## src/rtl/ssd_pkg.sv

```systemverilog
// ssd_pkg: shared constants and types for the seven-segment display path.
//   SSD_BLANK / SSD_DASH : digit codes understood by the SSD decoder
//   SEG_OFF / AN_OFF     : all-dark segment and anode patterns (active-low)
//   digit_idx_t          : index of one of the four display digits
package ssd_pkg;

  localparam logic [3:0] SSD_BLANK = 4'd15;
  localparam logic [3:0] SSD_DASH  = 4'd10;
  localparam logic [7:0] SEG_OFF   = 8'hFF;
  localparam logic [3:0] AN_OFF    = 4'hF;

  typedef logic [1:0] digit_idx_t;

endpackage

```

## src/rtl/ssd_scan_ctrl_ssd.sv

```systemverilog
// SSD: combinational 4-bit code to seven-segment pattern decoder.
//   code [3:0] : digit code, 0-9 decimal, 10 dash, 11-14 b/C/d/E, 15 blank
//   seg  [7:0] : active-low pattern, [7:1] = segments a..g, [0] = decimal point
// The decimal point bit is always driven dark here; the scan controller
// overrides it per digit.
module SSD
  import ssd_pkg::*;
(
  input  logic [3:0] code,
  output logic [7:0] seg
);

  always_comb begin
    seg = SEG_OFF;
    case (code)
      4'd0:     seg = 8'b00000011;
      4'd1:     seg = 8'b10011111;
      4'd2:     seg = 8'b00100101;
      4'd3:     seg = 8'b00001101;
      4'd4:     seg = 8'b10011001;
      4'd5:     seg = 8'b01001001;
      4'd6:     seg = 8'b01000001;
      4'd7:     seg = 8'b00011111;
      4'd8:     seg = 8'b00000001;
      4'd9:     seg = 8'b00001001;
      SSD_DASH: seg = 8'b11111101;
      4'd11:    seg = 8'b11000001;
      4'd12:    seg = 8'b01100011;
      4'd13:    seg = 8'b10000101;
      4'd14:    seg = 8'b01100001;
      default:  seg = SEG_OFF;
    endcase
  end

endmodule

```

## src/rtl/ssd_scan_ctrl.sv

```systemverilog
// ssd_scan_ctrl: time-multiplexed scan controller for a 4-digit common-anode
// seven-segment display, sharing one SSD decoder across all digits.
//   clk, rst    : clock, asynchronous active-high reset
//   load        : one-cycle request to capture value/dp_mask
//   value[15:0] : four digit codes, [3:0] = digit 0 (rightmost)
//   dp_mask[3:0]: bit k lights the decimal point of digit k
//   blank_lz    : live enable for leading-zero blanking
//   seg[7:0]    : active-low segments, [7:1] = a..g, [0] = decimal point
//   an[3:0]     : active-low one-hot digit enables
//   frame_done  : one-cycle pulse after digit 3's slot ends
//   load_ack    : one-cycle pulse when a pending load reaches the display
// All outputs are registered and describe the previous cycle's scan state.
module ssd_scan_ctrl
  import ssd_pkg::*;
#(
  parameter int REFRESH_DIV = 100000,
  parameter int GUARD       = 2
)(
  input  logic        clk,
  input  logic        rst,
  input  logic        load,
  input  logic [15:0] value,
  input  logic [3:0]  dp_mask,
  input  logic        blank_lz,
  output logic [7:0]  seg,
  output logic [3:0]  an,
  output logic        frame_done,
  output logic        load_ack
);

  localparam int              CW        = (REFRESH_DIV > 2) ? $clog2(REFRESH_DIV) : 1;
  localparam logic [CW-1:0]   CNT_LAST  = CW'(REFRESH_DIV - 1);
  localparam logic [CW:0]     GUARD_CNT = (CW+1)'(GUARD);

  logic [CW-1:0] cnt;
  digit_idx_t    idx;
  logic          slot_end;
  logic          boundary;
  logic          commit;

  // Load handshake: load acts as a valid whose ready is permanently high, so
  // every asserted cycle is a transfer; the newest transfer always wins.
  logic          pend;
  logic [15:0]   pend_val;
  logic [3:0]    pend_dp;
  logic [15:0]   disp_val;
  logic [3:0]    disp_dp;

  logic [3:0]    dig0, dig1, dig2, dig3;
  logic          lz1, lz2, lz3;
  logic [3:0]    code_sel;
  logic          dp_on;
  logic [7:0]    dec_seg;
  logic          in_guard;
  logic [3:0]    an_next;

  assign slot_end = (cnt == CNT_LAST);
  assign boundary = slot_end && (idx == 2'd3);
  assign commit   = boundary && (pend || load);

  // Prescaler and digit index
  always_ff @(posedge clk or posedge rst) begin
    if (rst) begin
      cnt <= '0;
      idx <= '0;
    end else if (slot_end) begin
      cnt <= '0;
      idx <= idx + 2'd1;
    end else begin
      cnt <= cnt + CW'(1);
    end
  end

  // Pending and display registers. The display only changes at a frame
  // boundary so a digit word is never shown half-old, half-new.
  always_ff @(posedge clk or posedge rst) begin
    if (rst) begin
      pend     <= 1'b0;
      pend_val <= '0;
      pend_dp  <= '0;
      disp_val <= 16'hFFFF;
      disp_dp  <= '0;
    end else if (boundary) begin
      if (load) begin
        disp_val <= value;
        disp_dp  <= dp_mask;
      end else if (pend) begin
        disp_val <= pend_val;
        disp_dp  <= pend_dp;
      end
      pend <= 1'b0;
    end else if (load) begin
      pend_val <= value;
      pend_dp  <= dp_mask;
      pend     <= 1'b1;
    end
  end

  assign dig0 = disp_val[3:0];
  assign dig1 = disp_val[7:4];
  assign dig2 = disp_val[11:8];
  assign dig3 = disp_val[15:12];

  // Blanking ripples down from the most significant digit; digit 0 always
  // shows so a zero value still displays "0".
  assign lz3 = blank_lz && (dig3 == 4'd0);
  assign lz2 = lz3 && (dig2 == 4'd0);
  assign lz1 = lz2 && (dig1 == 4'd0);

  always_comb begin
    code_sel = SSD_BLANK;
    case (idx)
      2'd0: code_sel = dig0;
      2'd1: code_sel = lz1 ? SSD_BLANK : dig1;
      2'd2: code_sel = lz2 ? SSD_BLANK : dig2;
      2'd3: code_sel = lz3 ? SSD_BLANK : dig3;
      default: code_sel = SSD_BLANK;
    endcase
  end

  assign dp_on = disp_dp[idx];

  SSD u_ssd (
    .code (code_sel),
    .seg  (dec_seg)
  );

  // Anodes stay dark for the first GUARD cycles of every slot so the previous
  // digit's segments cannot ghost onto the new digit.
  assign in_guard = ({1'b0, cnt} < GUARD_CNT);

  always_comb begin
    an_next = AN_OFF;
    if (!in_guard) begin
      an_next[idx] = 1'b0;
    end
  end

  always_ff @(posedge clk or posedge rst) begin
    if (rst) begin
      seg        <= SEG_OFF;
      an         <= AN_OFF;
      frame_done <= 1'b0;
      load_ack   <= 1'b0;
    end else begin
      seg        <= {dec_seg[7:1], dec_seg[0] & ~dp_on};
      an         <= an_next;
      frame_done <= boundary;
      load_ack   <= commit;
    end
  end

endmodule

```

## config.mk

```make
export PLATFORM = asap7
export DESIGN_NAME = ssd_scan_ctrl
export DESIGN_NICKNAME = d
export VERILOG_FILES = /design/src/rtl/ssd_pkg.sv /design/src/rtl/ssd_scan_ctrl_ssd.sv /design/src/rtl/ssd_scan_ctrl.sv
export SDC_FILE = /design/constraint.sdc
export NUM_CORES = 1
export LEC_CHECK = 0
export ABC_AREA = 1
export BUFFER_PORTS_ARGS = -buffer_cell BUFx2_ASAP7_75t_R
export CORE_MARGIN = 1
export CORE_UTILIZATION = 54
export CORNER = WC
export CTS_CLUSTER_DIAMETER = 25
export DETAILED_ROUTE_END_ITERATION = 8
export PLACE_DENSITY_LB_ADDON = 0.05
export SYNTH_ARGS = -nofsm -noshare
export SYNTH_HDL_FRONTEND = slang
export SYNTH_SLANG_ARGS = --single-unit
export TNS_END_PERCENT = 10
```

## constraint.sdc

```tcl
# times in ps, capacitances in fF
create_clock -name clk -period 827 [get_ports clk]
set_input_delay 165.4 -clock clk [delete_from_list [all_inputs] [get_ports clk]]
set_output_delay 165.4 -clock clk [all_outputs]
set_load 2 [all_outputs]
```

==> run summary, run 1 <==
Max-slew violations -> 0
CP Class -> register to register
Worst reg2reg endpoint -> disp_val[11]
First-pass GRT wire length -> 1620 um
Drt first pass iters -> 2
Worst-path cell chain -> INVx1, AND3x1, AND2x2, AND3x1, NAND2x1, OR2x2, BUFx3, NOR2x1, AO21x1
DP Worst Slack -> 254 ps
Hold Crit Class -> register to register
Starting Density -> 54.7%
Die width -> 12.6 um
Hold_sp -> cnt[0]
Area Growth Syn to Fin -> 13.8%
DR iter-0 viols -> 106
CP most frequent cell -> AND3x1
Final setup margin -> 262 ps
# fillers -> 643
Postcts setup bufs -> 0
Synthesis Warnings -> 2
Core Region -> 111 sq um
Yosys top cell by area -> DFFASRHQNx1
Total gr overflow -> 0
Worst path slowest cell -> DFFASRHQNx1
Share of layout cells above drive strength 1 -> 22.4%
FF-to-FF Start -> cnt[7]
Total vias in the final route -> 3765
Die footprint -> 159 sq um
Post-CTS Resized -> 0
CTS Hold Bufs -> 0
CP required -> 896 ps
Final estimated routing congestion in global placement -> 0.563
Worst Clk Skew -> 10.7 ps
Largest net degree at the start of global routing -> 61
Top-area cell type share of the netlist area -> 46.1%
Sum of negative setup slack -> 0 ps
Antenna viol nets, final -> 0
WHS Endpoint -> cnt[0]
Run status -> finished clean
M2 wire length -> 377 um
RSZ-0062 raised after global routing -> false
Worst reg2reg path depth -> 9
IO Pins -> 38
DR top layer -> M5
Vias in the first global route -> 3628
Pwr Density -> 2050 nW/um^2
Leak Pwr -> 650 nW
Slew HR -> 26.5%
Sink Count -> 74
Final-stage net count -> 574
I/O Buffers -> 37
Wirelength per Cell -> 1.46 um
M4 Wirelength -> 66 um
Worst hold path depth -> 0
VDD IR-drop max -> 1.30 mV
Max-cap violations -> 0
Mapped Cells -> 440
Sequential area share after synthesis -> 46.1%
Clk Latency, worst-skew pair -> 97 ps
R2r setup slk -> 262 ps
Fmax achieved -> 1770 MHz
Diodes inserted -> 0
Site Rows -> 39
Total CTS buffers -> 9
Mapped Area -> 60.9 sq um
CTS tree -> done
CTS root buf -> BUFx2
Worst-path fanout max -> 25
# DRC -> 0
Dpl hpwl -> 694 um
Crit path DAT -> 634 ps
H-Tree Level Count -> 3
M3 Routed Length -> 452 um
Final number of setup-violating endpoints -> 0
CTS max path bufs -> 2
Total track usage -> 7.62%
WL final -> 919 um
Via/cell ratio -> 5.97
Synth Area per Inst -> 0.138 sq um
Synth Register Bits -> 74
Crit end category -> register
Worst path max stage delay -> 124 ps
Worst slew pin tran -> 235 ps
Final hold vios -> 0
Worst-path clk slew -> 52 ps
Post-layout min period -> 565 ps
Setup crit start kind -> register
Synth cell types -> 32
Synth area leaders -> DFFASRHQNx1 (46%), NOR2x1 (9.3%), AO21x1 (6.7%), NAND2x1 (6.7%), INVx1 (4.7%)
Tcrit/Tclk final -> 68.4%
Die height -> 12.6 um
Yosys cell counts, drive strengths merged:
cell type and count:
DFFASRHQN 74, INV 71, NOR2 70, NAND2 51, AO21 47, OA21 27, BUF 15, AOI21 13
OAI21 13, AND2 11, AND3 11, XOR2 10, AND4 6, OR3 6, NAND3 3, NOR3 3
AND5 2, OAI22 2, OR2 2, AOI22 1, TIEHI 1, XNOR2 1
flip-flops by register name, indices dropped and copies added (netlist names):
| name | flops |
|---|---|
| pend | 1 |
| pend_val | 16 |
| load_ack | 1 |
| frame_done | 1 |
| an | 4 |
| cnt | 17 |
| disp_dp | 4 |
| disp_val | 16 |
| pend_dp | 4 |
| seg | 8 |
| idx | 2 |
stage by stage:
| step | util, % | total power [mW] | instances | hold WS [ps] | instance area, sq um |
|---|---|---|---|---|---|
| floorplan | - | 0.0913 | 513 | 79.3 | 64.1 |
| global placement | 60.9 | 0.0958 | 617 | 82.3 | 67.9 |
| detailed placement | 60.9 | 0.0961 | 617 | 84.3 | 67.9 |
| CTS | 62.2 | 0.143 | 631 | 83.2 | 69.3 |
| global route | 62.2 | 0.148 | 631 | 79.7 | 69.3 |
| finish | 62.2 | 0.142 | 631 | 82.7 | 69.3 |
how the worst max path moves through the flow:
| stage | startpoint | to | slack [ps] | cells past startpoint |
|---|---|---|---|---|
| 3_3_place_gp | blank_lz | seg[4] | 262 | 10 |
| 4_1_cts | idx[0] | seg[3] | 264 | 10 |
| 2_1_floorplan | rst | an[0] | 135 | 1 |
| 3_5_place_dp | blank_lz | seg[4] | 254 | 10 |
| 6_report | cnt[7] | disp_val[11] | 262 | 9 |
| 5_1_grt | cnt[7] | disp_val[11] | 236 | 9 |
routing by layer:
metal | GRT usage (%) | vias up
M1 | - | 1525
M2 | 17.7 | 2069
M3 | 15.0 | 148
M4 | 2.74 | 23
M5 | 2.09 | 0
M6 | 0 | 0
M7 | 0 | -
worst max-delay path: cells and delay by family (launching register included):
kind | cells | cell delay, ps
buffers and inverters | 2 | 121
AOI/OAI and AO/OA | 1 | 26
DFF | 1 | 124
and+or+nand+nor | 6 | 260
placed cells by master, fill, tap and decap left out, types with 2 or more instances in the layout:
master        n
TIEHIx1      74
BUFx3         2
NAND2x1      47
OA21x2       27
AND3x1       11
AO21x1       47
XOR2x2       10
AND5x1        2
OAI21x1      13
NAND2x2       4
OAI22x1       2
NAND3x1       2
DFFASRHQNx1  74
AND2x2       11
INVx1        64
BUFx10        2
AND4x1        6
NOR2x1       65
BUFx2        49
OR2x2         2
OR3x1         6
INVx4         2
INVx3         3
NOR2x2        5
AOI21x1      13
NOR3x1        2
where the power goes:
| group | internal [mW] | switching [mW] | leakage, nW |
|---|---|---|---|
| sequential | 0.0640 | 0.00278 | 167 |
| combinational | 0.0109 | 0.0158 | 460 |
| clock | 0.0210 | 0.0269 | 22.6 |
cell families after synthesis:
family / Yosys count / synth area share [%]
flip-flops: 74 / 46.1
buffers and inverters: 86 / 8.07
other: 1 / 0.0718
AO/OA/AOI/OAI: 103 / 17.0
XOR/XNOR: 11 / 2.90
AND/OR/NAND/NOR: 165 / 25.9
cell type report:
class                      count  area, sq um  area share [%]
tap                           78         2.27            3.28
timing repair buffer          41         3.02            4.35
sequential                    74         28.1            40.5
inverter                      71         3.43            4.94
multi-input combinational    279         27.9            40.3
tie                           74         3.24            4.67
clock buffer                  13         1.31            1.89
clock inverter                 1       0.0875           0.126
No activity file was read; power rests on OpenSTA's default activity.
==> run 2: changes to the inputs <==
Settings changed: ABC_AREA 1 to 0.
Clock period 827 ps to 490 ps, I/O delays scaled along.
==> run 2 against run 1 <==
Net effect:
- the run now ends with negative setup slack unresolved
- count of clock-buffer cells in the layout unchanged
- utilization up 3.8 points
- hold slack worse by 56 ps
- cell area down 4.4%
- non-clock buffer count up 30
- critical endpoint is now disp_val[2]
- largest power group unchanged
==> run summary, run 2 <==
Run status -> finished, violations left (was finished clean)
Failing checks -> negative setup slack
Pwr Density -> 3490 nW/um^2 (was 2050 nW/um^2)
Yosys top cell by area -> DFFASRHQNx1 (unchanged)
First-pass GRT wire length -> 1560 um (was 1620 um)
Post-route cell area -> 66.3 sq um (was 69.3 sq um)
Wirelength per Cell -> 1.60 um (was 1.46 um)
CTS Hold Bufs -> 0 (unchanged)
Area Growth Syn to Fin -> 19.8% (was 13.8%)
# DRC -> 0 (unchanged)
Total track usage -> 8.01% (was 7.62%)
Most numerous cell in the Yosys netlist -> DFFASRHQNx1 (unchanged)
Sequential area share after synthesis -> 50.7% (was 46.1%)
Final hold vios -> 0 (unchanged)
Mapped Cells -> 366 (was 440)
Worst-path clk slew -> 53 ps (was 52 ps)
Largest Register -> cnt (unchanged)
Fmax achieved -> 2020 MHz (was 1770 MHz)
Max reg flops -> 17 (unchanged)
DR iter-0 viols -> 102 (was 106)
Worst slew pin tran -> 199 ps (was 235 ps)
Largest net degree at the start of global routing -> 42 (was 61)
CP required -> 559 ps (was 896 ps)
WL final -> 929 um (was 919 um)
Die width -> 12.1 um (was 12.6 um)
Sum of negative setup slack -> -13.4 ps (was 0 ps)
Async S/R FF share, synth -> 100% (unchanged)
Total vias in the final route -> 3689 (was 3765)
Vias in the first global route -> 3449 (was 3628)
Final core occ -> 66.0% (was 62.2%)
Max-cap violations -> 0 (unchanged)
Clk Latency, worst-skew pair -> 96 ps (was 97 ps)
Crit end category -> register (unchanged)
CP Class -> register to register (unchanged)
Crit path DAT -> 563 ps (was 634 ps)
Post-layout min period -> 494 ps (was 565 ps)
Drt first pass iters -> 3 (was 2)
Synthesis Warnings -> 2 (unchanged)
Total CTS buffers -> 9 (unchanged)
Multi-input gate area -> 24.7 sq um (was 27.9 sq um)
IO Pins -> 38 (unchanged)
Synth cell types -> 29 (was 32)
Antenna viol nets, final -> 0 (unchanged)
CTS root buf -> BUFx2 (unchanged)
FF+latch area -> 28.1 sq um (unchanged)
M2 wire length -> 372 um (was 377 um)
Final number of setup-violating endpoints -> 6 (was 0)
# fillers -> 555 (was 643)
Worst-path fanout max -> 6 (was 25)
Synth Area per Inst -> 0.151 sq um (was 0.138 sq um)
M3 Routed Length -> 453 um (was 452 um)
Site Rows -> 37 (was 39)
Leak Pwr -> 648 nW (was 650 nW)
Tcrit/Tclk final -> 101% (was 68.4%)
Starting Density -> 55.1% (was 54.7%)
Setup crit start kind -> register (unchanged)
Synth cell count leaders -> DFFASRHQNx1 (74), NAND2x1 (61), OA21x2 (59) (was DFFASRHQNx1 (74), INVx1 (65), NOR2x1 (65))
Die footprint -> 147 sq um (was 159 sq um)
Overall power -> 0.231 mW (was 0.142 mW)
Diodes inserted -> 0 (unchanged)
Area after DPL -> 64.4 sq um (was 67.9 sq um)
Final estimated routing congestion in global placement -> 0.544 (was 0.563)
H-Tree Level Count -> 3 (unchanged)
Synth area leaders -> DFFASRHQNx1 (51%), OA21x2 (11%), NAND2x1 (9.6%), XOR2x2 (2.9%), AND2x2 (2.8%) (was DFFASRHQNx1 (46%), NOR2x1 (9.3%), AO21x1 (6.7%), NAND2x1 (6.7%), INVx1 (4.7%))
Share of layout cells above drive strength 1 -> 37.7% (was 22.4%)
Max-slew violations -> 0 (unchanged)
Final setup margin -> -3.85 ps (was 262 ps)
Mapped Area -> 55.3 sq um (was 60.9 sq um)
Worst Clk Skew -> 8.80 ps (was 10.7 ps)
I/O Buffers -> 37 (unchanged)
Sink Count -> 74 (unchanged)
Via/cell ratio -> 6.35 (was 5.97)
CTS max path bufs -> 2 (unchanged)
Dpl hpwl -> 668 um (was 694 um)
Worst reg2reg path depth -> 7 (was 9)
Die height -> 12.1 um (was 12.6 um)
Final-stage net count -> 527 (was 574)
Commonest cells after routing, fill and taps aside -> DFFASRHQNx1 (74), TIEHIx1 (74), BUFx2 (72) (was DFFASRHQNx1 (74), TIEHIx1 (74), NOR2x1 (65))
M4 Wirelength -> 74 um (was 66 um)
Total gr overflow -> 0 (unchanged)
Hold Crit Class -> primary input to async pin (was register to register)
Biggest regs -> cnt (17), disp_val (16), pend_val (16) (unchanged)
CTS tree -> done (unchanged)
Synth Register Bits -> 74 (unchanged)
RSZ-0062 raised after global routing -> true (was false)
Core Region -> 100 sq um (was 111 sq um)
Slew HR -> 37.9% (was 26.5%)
VDD IR-drop max -> 1.36 mV (was 1.30 mV)
Top-area cell type share of the netlist area -> 50.7% (was 46.1%)
Commonest register cell after synthesis -> DFFASRHQNx1 (unchanged)
## run 2: timing repair
item | 4_1_cts | 5_1_grt
setup buffers | 3 | 1
pin swaps | 5 | 0
endpoints found under the setup margin | 17 | 20
resized for setup | 6 | 1
cloned | 3 | 0
## run 2: final timing paths
kind                             from     endpoint  slack, ps
min in group clk             value[8]  pend_val[8]         28
setup reg to reg               cnt[4]  disp_val[2]         -4
hold / removal                    rst   disp_dp[2]         26
max in group asynchronous         rst       cnt[9]        293
setup / recovery               cnt[4]  disp_val[2]         -4
hold reg to reg            disp_dp[3]   disp_dp[3]        103
## run 2: final cells by class
cell class / count / area share (%)
repair buffers: 71 / 8.45
well taps: 74 / 3.26
clock buffers: 13 / 1.63
flip-flops and latches: 74 / 42.3
tie cells: 74 / 4.89
clock inverters: 2 / 0.220
inverters: 28 / 1.96
multi-input cells: 245 / 37.3
## run 2: logic make-up (layout without fill, tap and decap cells)
kind of cell | after synthesis | in the layout | share of synthesized area [%]
flops | 74 | 74 | 50.7
buf+inv | 46 | 114 | 4.61
xor+xnor | 12 | 12 | 3.48
other cells | 1 | 74 | 0.0791
simple gates | 143 | 143 | 23.8
compound gates | 90 | 90 | 17.3
## run 2: metal layers
metal / vias to the layer above / part of all wire (%) / track usage, %
M7: - / 0 / 0
M6: 0 / 0 / 0
M5: 0 / 3.1 / 2.75
M4: 29 / 8.0 / 2.63
M3: 167 / 49 / 15.3
M2: 2053 / 40 / 19.0
M1: 1440 / - / -
## run 2: worst max-delay path, stage by stage, from the launching register on
cell and delay, ps:
DFFASRHQNx1 100, OR5x1 84, BUFx3 41, OR4x1 66, OR3x2 76, BUFx3 45, NAND2x1 18, OA21x2 34
## run 2: power breakdown
part           switching [mW]  total, mW  internal (mW)
registers             0.00503      0.120          0.115
logic                  0.0196     0.0387         0.0187
clock network          0.0455     0.0726         0.0271
total                  0.0701      0.231          0.161
## run 2: metrics by stage
step	std cells	setup WS, ps	hold WS, ps
after floorplan	439	-77.1	86.6
after global placement	559	2.02	102
after detailed placement	559	-5.08	104
after CTS	580	-0.663	24.7
after global routing	581	-11.4	15.4
final	581	-3.85	26.4
==> run 3: changes to the inputs <==
==> constraint.sdc (replaced) <==
# times in ps, capacitances in fF
create_clock -name clk -period 490 [get_ports clk]
set_input_delay 73.5 -clock clk [delete_from_list [all_inputs] [get_ports clk]]
set_output_delay 73.5 -clock clk [all_outputs]
set_load 2 [all_outputs]
==> run 3 against run 2 <==
Net effect:
- the flow still finishes with violations (negative setup slack)
- clock skew increased by 0.88 ps
- first-iteration DRC count fell by 0.98%
- wire length rose by 0.54%
- non-clock buffer count is 17 higher
- count of clock-buffer cells in the layout increased by 1
- critical path depth unchanged
- final cell count is 3.1% higher
- sequential cell count is the same
- global-route usage is 0.081 points higher
- cell area grew 2.3%
==> run summary, run 3 (same netlist as run 2, synthesis figures left out) <==
Worst-path fanout max -> 17 (was 6)
Fmax achieved -> 2010 MHz (was 2020 MHz)
Clk Latency, worst-skew pair -> 98 ps (was 96 ps)
Failing checks -> negative setup slack (unchanged)
Starting Density -> 55.1% (unchanged)
R2r setup slk -> -7 ps (was -4 ps)
Total gr overflow -> 0 (unchanged)
Worst reg2reg endpoint -> disp_val[1] (was disp_val[2])
RSZ-0062 raised after global routing -> true (unchanged)
CP required -> 560 ps (was 559 ps)
CTS root buf -> BUFx2 (unchanged)
Dpl hpwl -> 663 um (was 668 um)
Area Growth Syn to Fin -> 22.6% (was 19.8%)
Final core occ -> 67.6% (was 66.0%)
Final setup margin -> -6.62 ps (was -3.85 ps)
Die width -> 12.1 um (unchanged)
Max-slew violations -> 0 (unchanged)
CTS tree -> done (unchanged)
Core Region -> 100 sq um (unchanged)
Post-route cell area -> 67.8 sq um (was 66.3 sq um)
Sink Count -> 74 (unchanged)
Total track usage -> 8.09% (was 8.01%)
CP Class -> register to register (unchanged)
Final number of setup-violating endpoints -> 19 (was 6)
Die height -> 12.1 um (unchanged)
Biggest regs -> cnt (17), disp_val (16), pend_val (16) (unchanged)
Commonest non-fill, non-tap cell in the layout -> BUFx2
Placed cells -> 559 (unchanged)
VDD IR-drop max -> 1.56 mV (was 1.36 mV)
Crit end category -> register (unchanged)
# DRC -> 0 (unchanged)
Share of layout cells above drive strength 1 -> 39.8% (was 37.7%)
Worst-path clk slew -> 56 ps (was 53 ps)
First-pass GRT wire length -> 1570 um (was 1560 um)
Total CTS buffers -> 9 (unchanged)
Die footprint -> 147 sq um (unchanged)
Worst Setup SP -> cnt[1] (was cnt[4])
Via/cell ratio -> 6.29 (was 6.35)
WL final -> 934 um (was 929 um)
Site Rows -> 37 (unchanged)
Vias in the first global route -> 3463 (was 3449)
Wirelength per Cell -> 1.56 um (was 1.60 um)
Leak Pwr -> 662 nW (was 648 nW)
M2 wire length -> 368 um (was 372 um)
Pwr Density -> 3720 nW/um^2 (was 3490 nW/um^2)
Drt first pass iters -> 3 (unchanged)
Tcrit/Tclk final -> 101% (about the same)
H-Tree Level Count -> 3 (unchanged)
Final-stage net count -> 544 (was 527)
FF-to-FF Start -> cnt[1] (was cnt[4])
Max reg flops -> 17 (unchanged)
Largest Register -> cnt (unchanged)
I/O Buffers -> 37 (unchanged)
Setup crit start kind -> register (unchanged)
Diodes inserted -> 0 (unchanged)
Run status -> finished, violations left (unchanged)
M4 Wirelength -> 78 um (was 74 um)
IO Pins -> 38 (unchanged)
Area after DPL -> 64.2 sq um (was 64.4 sq um)
Worst Clk Skew -> 9.68 ps (was 8.80 ps)
DR iter-0 viols -> 101 (was 102)
Final estimated routing congestion in global placement -> 0.543 (was 0.544)
Total vias in the final route -> 3770 (was 3689)
DP Worst Slack -> -5.40 ps (was -5.08 ps)
WHS -> 15.9 ps (was 26.4 ps)
Cell Count, Final, Fillers Out -> 599 (was 581)
Final hold vios -> 0 (unchanged)
Max-cap violations -> 0 (unchanged)
Worst slew pin tran -> 250 ps (was 199 ps)
Commonest cells after routing, fill and taps aside -> BUFx2 (93), DFFASRHQNx1 (74), TIEHIx1 (74) (was DFFASRHQNx1 (74), TIEHIx1 (74), BUFx2 (72))
CTS max path bufs -> 2 (unchanged)
Crit path DAT -> 567 ps (was 563 ps)
Hold Crit Class -> primary input to async pin (unchanged)
Worst setup path end -> disp_val[1] (was disp_val[2])
Post-layout min period -> 497 ps (was 494 ps)
Slew HR -> 21.8% (was 37.9%)
Largest net degree at the start of global routing -> 60 (was 42)
Antenna viol nets, final -> 0 (unchanged)
M3 Routed Length -> 462 um (was 453 um)
Worst reg2reg path depth -> 7 (unchanged)
## run 3: cell types whose count changed in the layout (fill, tap and decap cells not counted), sizes merged
cell / before / now
BUF: 84 / 102
## run 3: power breakdown
| part | internal (mW) | total (mW) | switching [mW] |
|---|---|---|---|
| Sequential | 0.115 | 0.120 | 0.00498 |
| Combinational | 0.0203 | 0.0410 | 0.0202 |
| Clock | 0.0432 | 0.0913 | 0.0481 |
## run 3: worst min-delay path by stage
stage,startpoint,to,slack [ps],depth (start not counted)
6_report,rst,pend_dp[2],16,2
4_1_cts,value[1],pend_val[1],0.02,2
2_1_floorplan,cnt[0],cnt[0],87,0
3_3_place_gp,pend,pend,103,2
5_1_grt,rst,pend_dp[2],15,2
3_5_place_dp,pend,pend,104,2
## run 3: through the flow
stage | TNS, ps | power (mW)
after floorplan | -320 | 0.154
after global placement | 0 | 0.162
after detailed placement | -5.90 | 0.162
after CTS | -32.7 | 0.252
after global routing | -330 | 0.261
final | -53.0 | 0.252
## run 3: layer usage
layer  share of wire, %  track usage [%]
M7                    0                0
M6                    0                0
M5                  2.7             3.03
M4                  8.4             2.02
M3                   49             15.7
M2                   39             19.2
## run 3: timing repair
item	CTS	global route
resized for setup	2	2
pin swaps	6	2
hold endpoints to repair	10	10
hold buffers	10	10
cloned	0	0
setup buffers	4	0
endpoints found under the setup margin	13	26
## run 3: cell type report
cell class / count / area (sq um)
clock inverter: 2 / 0.175
multi-input combinational: 245 / 24.7
timing repair buffer: 88 / 6.63
inverter: 28 / 1.30
clock buffer: 14 / 1.52
tie: 74 / 3.24
tap: 74 / 2.16
fill: 547 / 32.5
sequential: 74 / 28.1
## run 3: worst max-delay path, cell delays in order (launching register included)
cell and delay (ps):
DFFASRHQNx1 102, OR5x1 84, BUFx2 46, OR4x1 66, OR3x1 64, BUFx6f 46, NAND2x1 22, OA21x2 36
